## config.mk

```make
export PLATFORM = ihp-sg13g2
export DESIGN_NAME = fetch_stage
export DESIGN_NICKNAME = d
export VERILOG_FILES = /design/src/rtl/fetch_stage.sv
export SDC_FILE = /design/constraint.sdc
export NUM_CORES = 1
export LEC_CHECK = 0
export ABC_AREA = 0
export BUFFER_PORTS_ARGS = -buffer_cell sg13g2_buf_2
export CAP_MARGIN = 20
export CORE_MARGIN = 20
export CORE_UTILIZATION = 43
export CTS_CLUSTER_DIAMETER = 30
export DETAILED_ROUTE_END_ITERATION = 10
export GPL_ROUTABILITY_DRIVEN = 0
export GPL_TIMING_DRIVEN = 0
export PLACE_DENSITY = 0.72
export SLEW_MARGIN = 20
export SYNTH_ARGS = -nofsm -noshare
export SYNTH_HDL_FRONTEND = slang
export SYNTH_SLANG_ARGS = --single-unit
```

## constraint.sdc

```tcl
create_clock -name clk -period 3.1 [get_ports clk]
set_clock_uncertainty 0.2 [all_clocks]
set_input_delay 0.31 -clock clk [delete_from_list [all_inputs] [get_ports clk]]
set_output_delay 0.31 -clock clk [all_outputs]
set_load 0.02 [all_outputs]
```

## src/rtl/fetch_stage.sv

```systemverilog
// fetch_stage: PC, synchronous ROM fetch, one-entry skid buffer, redirects.
// Optional FETCH_MISALIGN_CHECK_EN: sticky fault on misaligned redirect.
module fetch_stage #(
  parameter logic [31:0] RESET_PC = 32'h0
) (
  input  logic        clk,
  input  logic        rst,
  output logic [31:0] imem_addr,
  output logic        imem_en,
  input  logic [31:0] imem_dout,
  input  logic        redirect_valid,
  input  logic [31:0] redirect_target,
  input  logic        stall,
  output logic        if_valid,
  output logic [31:0] if_instr,
  output logic [31:0] if_pc,
  output logic        fetch_fault
);

  logic [31:0] pc_q, pc_d;
  logic        resp_pending_q, resp_pending_d;
  logic [31:0] resp_pc_q, resp_pc_d;
  logic        skid_valid_q, skid_valid_d;
  logic [31:0] skid_instr_q, skid_instr_d;
  logic [31:0] skid_pc_q, skid_pc_d;
  logic        fault_q;
  logic [31:0] tgt;
  logic        redir_ok;
  logic        redir_bad;

`ifdef FETCH_MISALIGN_CHECK_EN
  logic fault_d;

  assign tgt       = redirect_target;
  assign redir_ok  = redirect_valid && !fault_q
                     && (tgt[1:0] == 2'b00);
  assign redir_bad = redirect_valid && !fault_q
                     && (tgt[1:0] != 2'b00);
  assign fault_d   = fault_q | redir_bad;

  always_ff @(posedge clk) begin
    if (rst) begin
      fault_q <= 1'b0;
    end else begin
      fault_q <= fault_d;
    end
  end
`else
  assign tgt       = redirect_target & ~32'h3;
  assign redir_ok  = redirect_valid;
  assign redir_bad = 1'b0;
  assign fault_q   = 1'b0;
`endif

  assign fetch_fault = fault_q;

  always_comb begin
    pc_d           = pc_q;
    resp_pending_d = 1'b0;
    resp_pc_d      = resp_pc_q;
    skid_valid_d   = skid_valid_q;
    skid_instr_d   = skid_instr_q;
    skid_pc_d      = skid_pc_q;
    imem_addr      = pc_q;
    imem_en        = 1'b0;
    if (rst) begin
      imem_addr = RESET_PC;
    end else if (redir_ok) begin
      imem_addr      = tgt;
      imem_en        = 1'b1;
      resp_pc_d      = tgt;
      pc_d           = tgt + 32'd4;
      resp_pending_d = 1'b1;
      skid_valid_d   = 1'b0;
    end else if (redir_bad || fault_q) begin
      skid_valid_d = 1'b0;
    end else if (!stall) begin
      imem_en        = 1'b1;
      resp_pc_d      = pc_q;
      pc_d           = pc_q + 32'd4;
      resp_pending_d = 1'b1;
      skid_valid_d   = 1'b0;
    end else if (resp_pending_q && !skid_valid_q) begin
      // stalled ROM word would be lost next edge; park it
      skid_valid_d = 1'b1;
      skid_instr_d = imem_dout;
      skid_pc_d    = resp_pc_q;
    end
  end

  assign if_valid = (skid_valid_q || resp_pending_q)
                    && !rst && !fault_q
                    && !redir_ok && !redir_bad;

  assign if_instr = !if_valid    ? 32'h0 :
                    skid_valid_q ? skid_instr_q : imem_dout;
  assign if_pc    = !if_valid    ? 32'h0 :
                    skid_valid_q ? skid_pc_q : resp_pc_q;

  always_ff @(posedge clk) begin
    if (rst) begin
      pc_q           <= RESET_PC;
      resp_pending_q <= 1'b0;
      resp_pc_q      <= RESET_PC;
      skid_valid_q   <= 1'b0;
      skid_instr_q   <= 32'h0;
      skid_pc_q      <= 32'h0;
    end else begin
      pc_q           <= pc_d;
      resp_pending_q <= resp_pending_d;
      resp_pc_q      <= resp_pc_d;
      skid_valid_q   <= skid_valid_d;
      skid_instr_q   <= skid_instr_d;
      skid_pc_q      <= skid_pc_d;
    end
  end

endmodule

```

**Word level (Yosys, flattened, before mapping)**

Index checks and enable logic that the tools add are counted.

- Add/subtract/negate cells: 2
- Equal/unequal tests: 1
- Mux-type cells: 13
- Bitwise gates (word level): 2
- Reduce and logical (&&, ||, !) cells: 10

Operators by type and width:

| kind | count |
|---|---|
| $mux W32 | 10 |
| $add A32 B3 Y32 const B | 2 |
| $logic_and A1 B1 Y1 | 3 |
| $logic_not A1 Y1 | 3 |
| $mux W1 | 3 |
| $reduce_and A3 Y1 | 1 |
| $reduce_or A3 Y1 | 1 |
| $ne A2 B2 Y1 const B | 1 |
| $not A1 Y1 | 2 |
| $reduce_or A2 Y1 | 1 |
| $logic_or A1 B1 Y1 | 1 |

- Register bits after elaboration: 130
- Word-level logic and storage cells: 35

**Depth between registers and ports, before layout**

Gate-level depths: netlist of run 1.

- Depth in word-level cells: 4
- Depth in mapped cells: 11

**Least setup slack after synthesis of run 1**

Ideal clock, no wire load.

- Path type: input to output
- Start: in redirect_valid
- End: out imem_addr[3]
- Data arrival time: 1.295 ns
- Setup slack: 1.295 ns
- Stages on the path: 9
- Buffers on the path: 7
- Path through: buf_8 buf_16 buf_2 buf_4 buf_4 buf_2 buf_2 nand2_1 a21oi_1

- Cells in the longest elaborated chain, start to end: 2

Ends and longest elaborated chain:

| element | RTL line | text |
|---|---|---|
| from (decl) | 11 | `input logic redirect_valid,` |
| $mux W32 | 68 | `end else if (redir_ok) begin` |
| $mux W32 | 66 | `if (rst) begin` |
| to (decl) | 8 | `output logic [31:0] imem_addr,` |

Every way passes these cells.

**Worst setup path in the final report of run 1**

- Start: in redirect_valid
- End: out imem_addr[18]

The elaborated chain is that of the path after synthesis.

==> flow_summary.ini, run 1 <==
[die]
io_pins = 167
dieArea_sq_mm = 0.0468
start_util_pct = 44.7
taps = 0
die_x_microns = 216
rows = 45
core_sq_mm = 0.0300
die_h_microns = 216

[worst_setup_path]
critPathArrivalTime_ps = 2360
crit_required_ps = 2590
critPathKind = in2out
end_kind = output pin
ff2ff_path_depth = 9
start_kind = input port
critPathMaxFanout = 8

[yosys]
ys_types = 29
synth_seq_cells = 124
synthFlopType = dfrbpq_1
ys_seq_area_share_pct = 45.4
avgSynthCellArea_sq_um = 14.2
yosysWarningCount = 1
synth_area_sq_mm = 0.0134
netlist_instances = 944

[clock_tree]
clk_latency_ps = 370
h-tree-depth = 5
path_clk_slew_ps = 20
clock-sinks = 124
clk_root_buffer_cell = buf_8
cts_buffers = 49
cts_buffer_depth = 3
cts_tree = built

[global_routing]
antenna_found_initial = 0
grt_use_total_pct = 10.0
grt_max_degree = 17
first_global_vias = 7867
overflow = 0
grt_pass1_wl_mm = 54.2

[drt]
first_pass_iters = 5
wl_per_cell_microns = 25.6
via_per_inst = 5.55
drt_wl_total_mm = 35.6
wl_metal4_mm = 1.27
wl_metal2_mm = 17.6
ant_nets = 0
dr_wl_metal3_mm = 16.7
drcViolationCount = 0
initialDrtViolationCount = 351
num_vias = 7693

[finish]
nets = 1453
drive_gt1_share_pct = 16.4
layout_common_cells = 194 x nand2_1, 171 x buf_2, 144 x a21oi_1
diodes = 0
syn_to_final_growth_pct = 37.3
layout.cells.most_common = nand2_1
fin_cells = 1387
n_fill_cell = 1632

[place]
place_inst = 1294
io_buffers = 157
dp_hpwl_mm = 27.7

[outcome]
status = finished, violations left
violations = fanout limit

[timing]
final-hold-violation-count = 0
holdWs_ps = 87.4
max_freq_ghz = 0.348
fanout_violations = 1
slew_headroom_pct = 87.5
setup_viol = 0
finalSetupTns_ps = 0
period_share_pct = 92.6
slew_violations = 0
fin_crit_ps = 2870
worst_slew_pin_slew_ps = 312
rsz0062_at_grt = false

[pwr]
p_leak_nw = 830
worst_ir_drop_vdd_mv = 44.5
powerDensity_mw_per_mm2 = 265

[min_path]
hp-class = reg2reg
hold_path_depth = 2

[flow_run]
max_cap_viol_count = 0
stage by stage:
stage / instance area, sq um / util [%] / power (mW) / setup slack (ps)
final: 18400 / 61.4 / 4.86 / 230
after global routing: 18400 / 61.4 / 5.01 / 109
after CTS: 18400 / 61.3 / 4.87 / 31.6
after detailed placement: 16200 / 54.1 / 2.69 / 39.1
after global placement: 15700 / 52.5 / 2.66 / 921
after floorplan: 14300 / - / 2.53 / 1290
cells by family (layout without fill, tap and decap cells):
| kind of cell | Yosys count | in the layout | share of synthesized area (%) |
|---|---|---|---|
| flip-flops | 124 | 124 | 45.4 |
| buffers and inverters | 113 | 429 | 6.70 |
| AO/OA/AOI/OAI | 211 | 211 | 14.8 |
| XOR/XNOR | 23 | 23 | 2.49 |
| AND/OR/NAND/NOR | 446 | 446 | 27.1 |
| other | 2 | 129 | 0.108 |
| multiplexers | 25 | 25 | 3.39 |
repair_timing:
| action | CTS | global route |
|---|---|---|
| gates resized for setup | 0 | 2 |
| setup buffers | 0 | 0 |
| endpoints found under the hold margin | 42 | 0 |
| hold buffers | 39 | 0 |
| endpoints found under the setup margin | 0 | 4 |
cells in the mapped netlist (all sizes together) (13+ instances only):
library cell	count	area [sq um]
buf	84	738
xnor2	13	189
nor2	82	595
nand2	194	1410
nand3	19	172
a21oi	144	1310
nand4	14	152
and2	18	163
a22oi	20	217
inv	29	158
dfrbpq	124	6070
nor2b	81	735
o21ai	38	345
mux2	25	454
power by group:
part           switching, mW  internal, mW  total (mW)
Combinational          0.243         0.184       0.427
Sequential            0.0308          2.25        2.28
Clock                  0.625          1.53        2.16
sequential cells by signal, summed over array words and instances, names as in the netlist:
signal and count:
skid_valid_q 1, skid_instr_q 32, resp_pending_q 1, skid_pc_q 30, resp_pc_q 30, pc_q 30
metal layers:
| layer | GRT usage [%] | vias up | part of all wire, % |
|---|---|---|---|
| Metal3 | 16.7 | 186 | 47 |
| Metal2 | 23.8 | 3529 | 49 |
| Metal4 | 0.411 | 4 | 3.6 |
| Metal1 | - | 3974 | - |
| Metal5 | 0 | - | 0.031 |
worst paths after layout:
path,startpoint,endpoint,slack (ps)
setup / recovery,redirect_valid,imem_addr[18],230
setup reg to reg,pc_q[3]$_SDFFE_PP0P_,pc_q[19]$_SDFFE_PP0P_,1300
hold reg to reg,pc_q[12]$_SDFFE_PP0P_,pc_q[12]$_SDFFE_PP0P_,90
hold / removal,pc_q[12]$_SDFFE_PP0P_,pc_q[12]$_SDFFE_PP0P_,90
worst max-delay path, stage by stage:
cell and delay [ps]:
buf_8 60, buf_16 70, buf_2 140, buf_2 130, buf_1 190, buf_4 160, buf_2 150, buf_4 130
buf_2 90, buf_1 210, buf_2 150, buf_1 160, nand2_1 110, a21oi_1 150, buf_2 150
cell type report:
cell class,count,area [sq um],area share [%]
buffer,84,738,4.02
clock buffer,49,1500,8.18
clock inverter,4,21.8,0.118
inverter,29,158,0.859
multi-input combinational,705,6400,34.8
sequential,124,6070,33.0
tie,129,936,5.09
timing repair buffer,263,2550,13.9
(Power assumes the default switching activity.)
==> run 2: changes to the inputs <==
- CELL_PAD_IN_SITES_DETAIL_PLACEMENT: default -> 0
- CELL_PAD_IN_SITES_GLOBAL_PLACEMENT: default -> 1
- PLACE_DENSITY: 0.72 -> 0.89
==> run 2 against run 1 <==
Compared with the run above: the run still ends with fanout limit unresolved; final cell count unchanged; routed wire length increased by 0.99%; register-to-register slack about the same; non-clock buffer count unchanged; worst hold slack got worse by 5.3 ps; via count increased by 0.23%; combinational power about the same; critical path type unchanged; largest power group unchanged.
==> flow_summary.ini, run 2 (same netlist as run 1, synthesis figures left out) <==
[worst_setup_path]
critPathMaxFanout = 8
crit_top_cell = buf_2
rrSetupSlack_ps = 1310
critPathKind = in2out
critical_path.endpoint = imem_addr[31]
crit_family = buffers and inverters
start_kind = input port
worst-path-buf-inv = 13
cp_slowest_stage_delay_ps = 210
critPathArrivalTime_ps = 2400
crit_start = redirect_valid
r2r_end = pc_q[19]$_SDFFE_PP0P_
rr_startpoint = pc_q[3]$_SDFFE_PP0P_
ff2ff_path_depth = 9
slowest_stage = buf_1
crit_required_ps = 2590
end_kind = output pin
path_cells = buf_8 > buf_16 > buf_2 > buf_2 > buf_1 > buf_4 > buf_2 > buf_4 > buf_2 > buf_1 > buf_2 > buf_1 > nand2_1 > a21oi_1 > buf_2
cp_num_cells = 15

[die]
rows = 45
io_pins = 167
die_h_microns = 216
core_sq_mm = 0.0300
die_x_microns = 216
start_util_pct = 44.7
taps = 0
dieArea_sq_mm = 0.0468

[clock_tree]
cts_tree = built
postCtsSetupRepairBufs = 0
path_clk_slew_ps = 20
h-tree-depth = 5
clk_latency_ps = 370
cts_buffers = 49
cts_buffer_depth = 3
clock-sinks = 124
clk_root_buffer_cell = buf_8

[finish]
diodes = 0
syn_to_final_growth_pct = 37.3
fin_cells = 1387
fin_util_pct = 61.4
layout_common_cells = 194 x nand2_1, 171 x buf_2, 144 x a21oi_1
nets = 1453
layout.cells.most_common = nand2_1
regMostFlops = skid_instr_q
largest_reg_flops = 32
drive_gt1_share_pct = 16.4

[timing]
slew_headroom_pct = 88.6
finalSetupTns_ps = 0
max_freq_ghz = 0.344
fanout_violations = 1
fin_crit_ps = 2910
worst_slew_pin_slew_ps = 285
period_share_pct = 93.9
final-hold-violation-count = 0
rsz0062_at_grt = false
slew_violations = 0
setup_viol = 0
timing.final.ws_setup_ps = 189

[min_path]
hp-class = in2reg

[drt]
drt_wl_total_mm = 35.9
first_pass_iters = 4
wl_per_cell_microns = 25.9
ant_nets = 0
via_per_inst = 5.56
drcViolationCount = 0
num_vias = 7711
initialDrtViolationCount = 370

[outcome]
status = finished, violations left
violations = fanout limit

[place]
io_buffers = 157
dp_hpwl_mm = 27.7
place_inst = 1295
pre_cts_slack_ps = 21.8

[flow_run]
max_cap_viol_count = 0

[global_routing]
overflow = 0
grt_pass1_wl_mm = 54.7
grt_use_total_pct = 10.1
first_global_vias = 7808
grt_max_degree = 17
antenna_found_initial = 0

[pwr]
powerDensity_mw_per_mm2 = 265
p_leak_nw = 837
worst_ir_drop_vdd_mv = 5.17
-- run 2: cell counts in the layout (fill, tap and decap cells not counted) --
Identical to the previous run, type by type.
-- run 2: where the power goes --
group / internal, mW / switching, mW
clock: 1.53 / 0.631
combinational: 0.184 / 0.243
sequential: 2.25 / 0.0306
total: 3.97 / 0.904
-- run 2: per-layer routing --
| metal | GRT usage [%] | vias up | wire (microns) |
|---|---|---|---|
| Metal5 | 0 | - | 12 |
| Metal1 | - | 3982 | - |
| Metal2 | 24.4 | 3524 | 17900 |
| Metal4 | 0.140 | 2 | 1320 |
| Metal3 | 16.9 | 203 | 16700 |
-- run 2: per-stage QoR --
| step | total power [mW] | cell area (sq um) | hold WS, ps |
|---|---|---|---|
| 4_1_cts | 4.87 | 18400 | 51.6 |
| 2_1_floorplan | 2.53 | 14300 | 60.2 |
| 3_3_place_gp | 2.66 | 15700 | 76.8 |
| 5_1_grt | 5.01 | 18400 | 79.6 |
| 3_5_place_dp | 2.69 | 16200 | 82.7 |
| 6_report | 4.87 | 18400 | 82.1 |
-- run 2: cell type report --
cell class | instances | area [sq um]
Buffer | 84 | 738
Clock inverter | 4 | 21.8
Timing Repair Buffer | 263 | 2550
Fill cell | 1620 | 11600
Inverter | 29 | 158
Sequential cell | 124 | 6070
Clock buffer | 49 | 1500
Multi-Input combinational cell | 705 | 6400
Tie cell | 129 | 936
-- run 2: tightest hold or removal path: stages --
cell and delay, ps:
buf_2 70, and2_1 90, a21oi_1 70, o21ai_1 70
-- run 2: timing repair --
| item | CTS | global route |
|---|---|---|
| gates resized for setup | 0 | 2 |
| endpoints found under the setup margin | 0 | 5 |
| endpoints found under the hold margin | 42 | 0 |
| hold buffers | 39 | 0 |
-- run 2: how the worst min path moves through the flow --
stage,startpoint,end,slack [ps],cells after the start
after CTS,redirect_target[27],resp_pc_q[27]$_SDFFE_PP0P_,50,4
after global routing,redirect_target[8],resp_pc_q[8]$_SDFFE_PP0P_,80,4
final,redirect_target[27],resp_pc_q[27]$_SDFFE_PP0P_,80,4
after global placement,pc_q[12]$_SDFFE_PP0P_,pc_q[12]$_SDFFE_PP0P_,80,2
after floorplan,pc_q[8]$_SDFFE_PP0P_,pc_q[8]$_SDFFE_PP0P_,60,2
after detailed placement,pc_q[25]$_SDFFE_PP0P_,pc_q[25]$_SDFFE_PP0P_,80,2
==> run 3: changes to the inputs <==
- CORE_UTILIZATION: 43 -> 47
- PLACE_DENSITY: 0.89 -> 0.95
==> run 3 against run 2 <==
Compared with the run above: the run still ends with fanout limit unresolved; die area fell by 7.0%; critical path depth unchanged; clock-buffer cell count unchanged; critical path type unchanged; highest routed layer unchanged.
==> flow_summary.ini, run 3 (same netlist as run 1, synthesis figures left out) <==
[clock_tree]
cts_buffers = 49
clock-sinks = 124
path_clk_slew_ps = 20
h-tree-depth = 5
cts_tree = built
cts_buffer_depth = 3
clk_root_buffer_cell = buf_8
clk_latency_ps = 370

[finish]
layout_common_cells = 194 x nand2_1, 171 x buf_2, 144 x a21oi_1
nets = 1453
layout.cells.most_common = nand2_1
n_fill_cell = 1438
regMostFlops = skid_instr_q
drive_gt1_share_pct = 16.4
post-route-cell-area_sq_mm = 0.0184
diodes = 0
largest_reg_flops = 32
syn_to_final_growth_pct = 37.3

[outcome]
violations = fanout limit
status = finished, violations left

[pwr]
p_leak_nw = 671
powerDensity_mw_per_mm2 = 265
worst_ir_drop_vdd_mv = 9.73
power_mw = 4.87

[global_routing]
overflow = 0
antenna_found_initial = 0
grt_use_total_pct = 11.0
grt_max_degree = 17
first_global_vias = 7891
grt_pass1_wl_mm = 54.0

[die]
taps = 0
rows = 43
io_pins = 167
start_util_pct = 48.9
dieArea_sq_mm = 0.0436
die_x_microns = 209
die_h_microns = 209
core_sq_mm = 0.0274

[worst_setup_path]
worst-path-buf-inv = 13
critPathMaxFanout = 8
crit_required_ps = 2590
crit_start = redirect_valid
start_kind = input port
cp_slowest_stage_delay_ps = 210
slowest_stage = buf_1
rrSetupSlack_ps = 1320
rr_startpoint = pc_q[3]$_SDFFE_PP0P_
path_cells = buf_8 > buf_16 > buf_2 > buf_2 > buf_1 > buf_4 > buf_2 > buf_4 > buf_2 > buf_1 > buf_2 > buf_1 > nand2_1 > a21oi_1 > buf_2
critPathArrivalTime_ps = 2340
critPathKind = in2out
crit_top_cell = buf_2
end_kind = output pin
crit_family = buffers and inverters

[timing]
fanout_violations = 1
slew_violations = 0
finalSetupTns_ps = 0
fin_crit_ps = 2850
slew_headroom_pct = 87.5
final-hold-violation-count = 0
period_share_pct = 92.1
worst_slew_pin_slew_ps = 313
rsz0062_at_grt = false
setup_viol = 0
max_freq_ghz = 0.350

[drt]
num_vias = 7707
drcViolationCount = 0
drt_wl_total_mm = 35.6
first_pass_iters = 6
ant_nets = 0
wl_per_cell_microns = 25.7
initialDrtViolationCount = 398
via_per_inst = 5.56

[min_path]
hp-class = in2reg
hold_start = redirect_target[27]

[place]
place_area_sq_mm = 0.0162
io_buffers = 157
dp_hpwl_mm = 27.5

[flow_run]
max_cap_viol_count = 0
==> run 3: worst register-to-register path: cells and delay by family (launching register included) <==
kind	cells	stage delay, ps
simple gates	3	480
buf+inv	3	410
compound gates	2	200
xor+xnor	1	140
flops	1	220
==> run 3: final cells by class <==
class                      instances  area [sq um]  share of cell area, %
buffer                            84           738                   4.02
clock buffer                      49          1500                   8.18
clock inverter                     4          21.8                  0.118
inverter                          29           158                  0.859
multi-input combinational        705          6400                   34.8
sequential                       124          6070                   33.0
tie                              129           936                   5.09
timing repair buffer             263          2550                   13.9
==> run 3: path summary, 6_finish.rpt <==
path,cells past startpoint,to
hold reg to reg,2,pc_q[30]$_SDFFE_PP0P_
setup reg to reg,9,pc_q[18]$_SDFFE_PP0P_
hold / removal,4,resp_pc_q[27]$_SDFFE_PP0P_
setup / recovery,15,imem_addr[18]
==> run 3: timing repair <==
item,CTS,global route
endpoints found under the setup margin,0,4
resized for setup,0,2
hold endpoints to repair,41,0
hold buffers,39,0
setup buffers,0,0
==> run 3: report_power, final <==
group	internal (mW)	switching (mW)	total, mW
logic	0.184	0.243	0.427
registers	2.25	0.0308	2.28
clock network	1.53	0.634	2.17
total	3.97	0.908	4.87
==> run 3: layer usage <==
layer   global-route usage (%)  vias to the layer above  wire (microns)
Metal1                       -                     3975               -
Metal2                    26.7                     3568           18300
Metal3                    18.0                      160           16400
Metal4                  0.0617                        4             883
Metal5                       0                        -              21
==> run 3: stage by stage <==
stage / utilization, % / hold slack (ps) / worst slack [ps] / cells
6_report: 67.1 / 84.1 / 246 / 1387
5_1_grt: 67.1 / 86.3 / 93.4 / 1387
4_1_cts: 67.1 / 65.1 / 10.8 / 1387
3_5_place_dp: 59.2 / 81.7 / 22.2 / 1295
3_3_place_gp: 57.4 / 70.4 / 894 / 1228
2_1_floorplan: - / 60.2 / 1290 / 1071
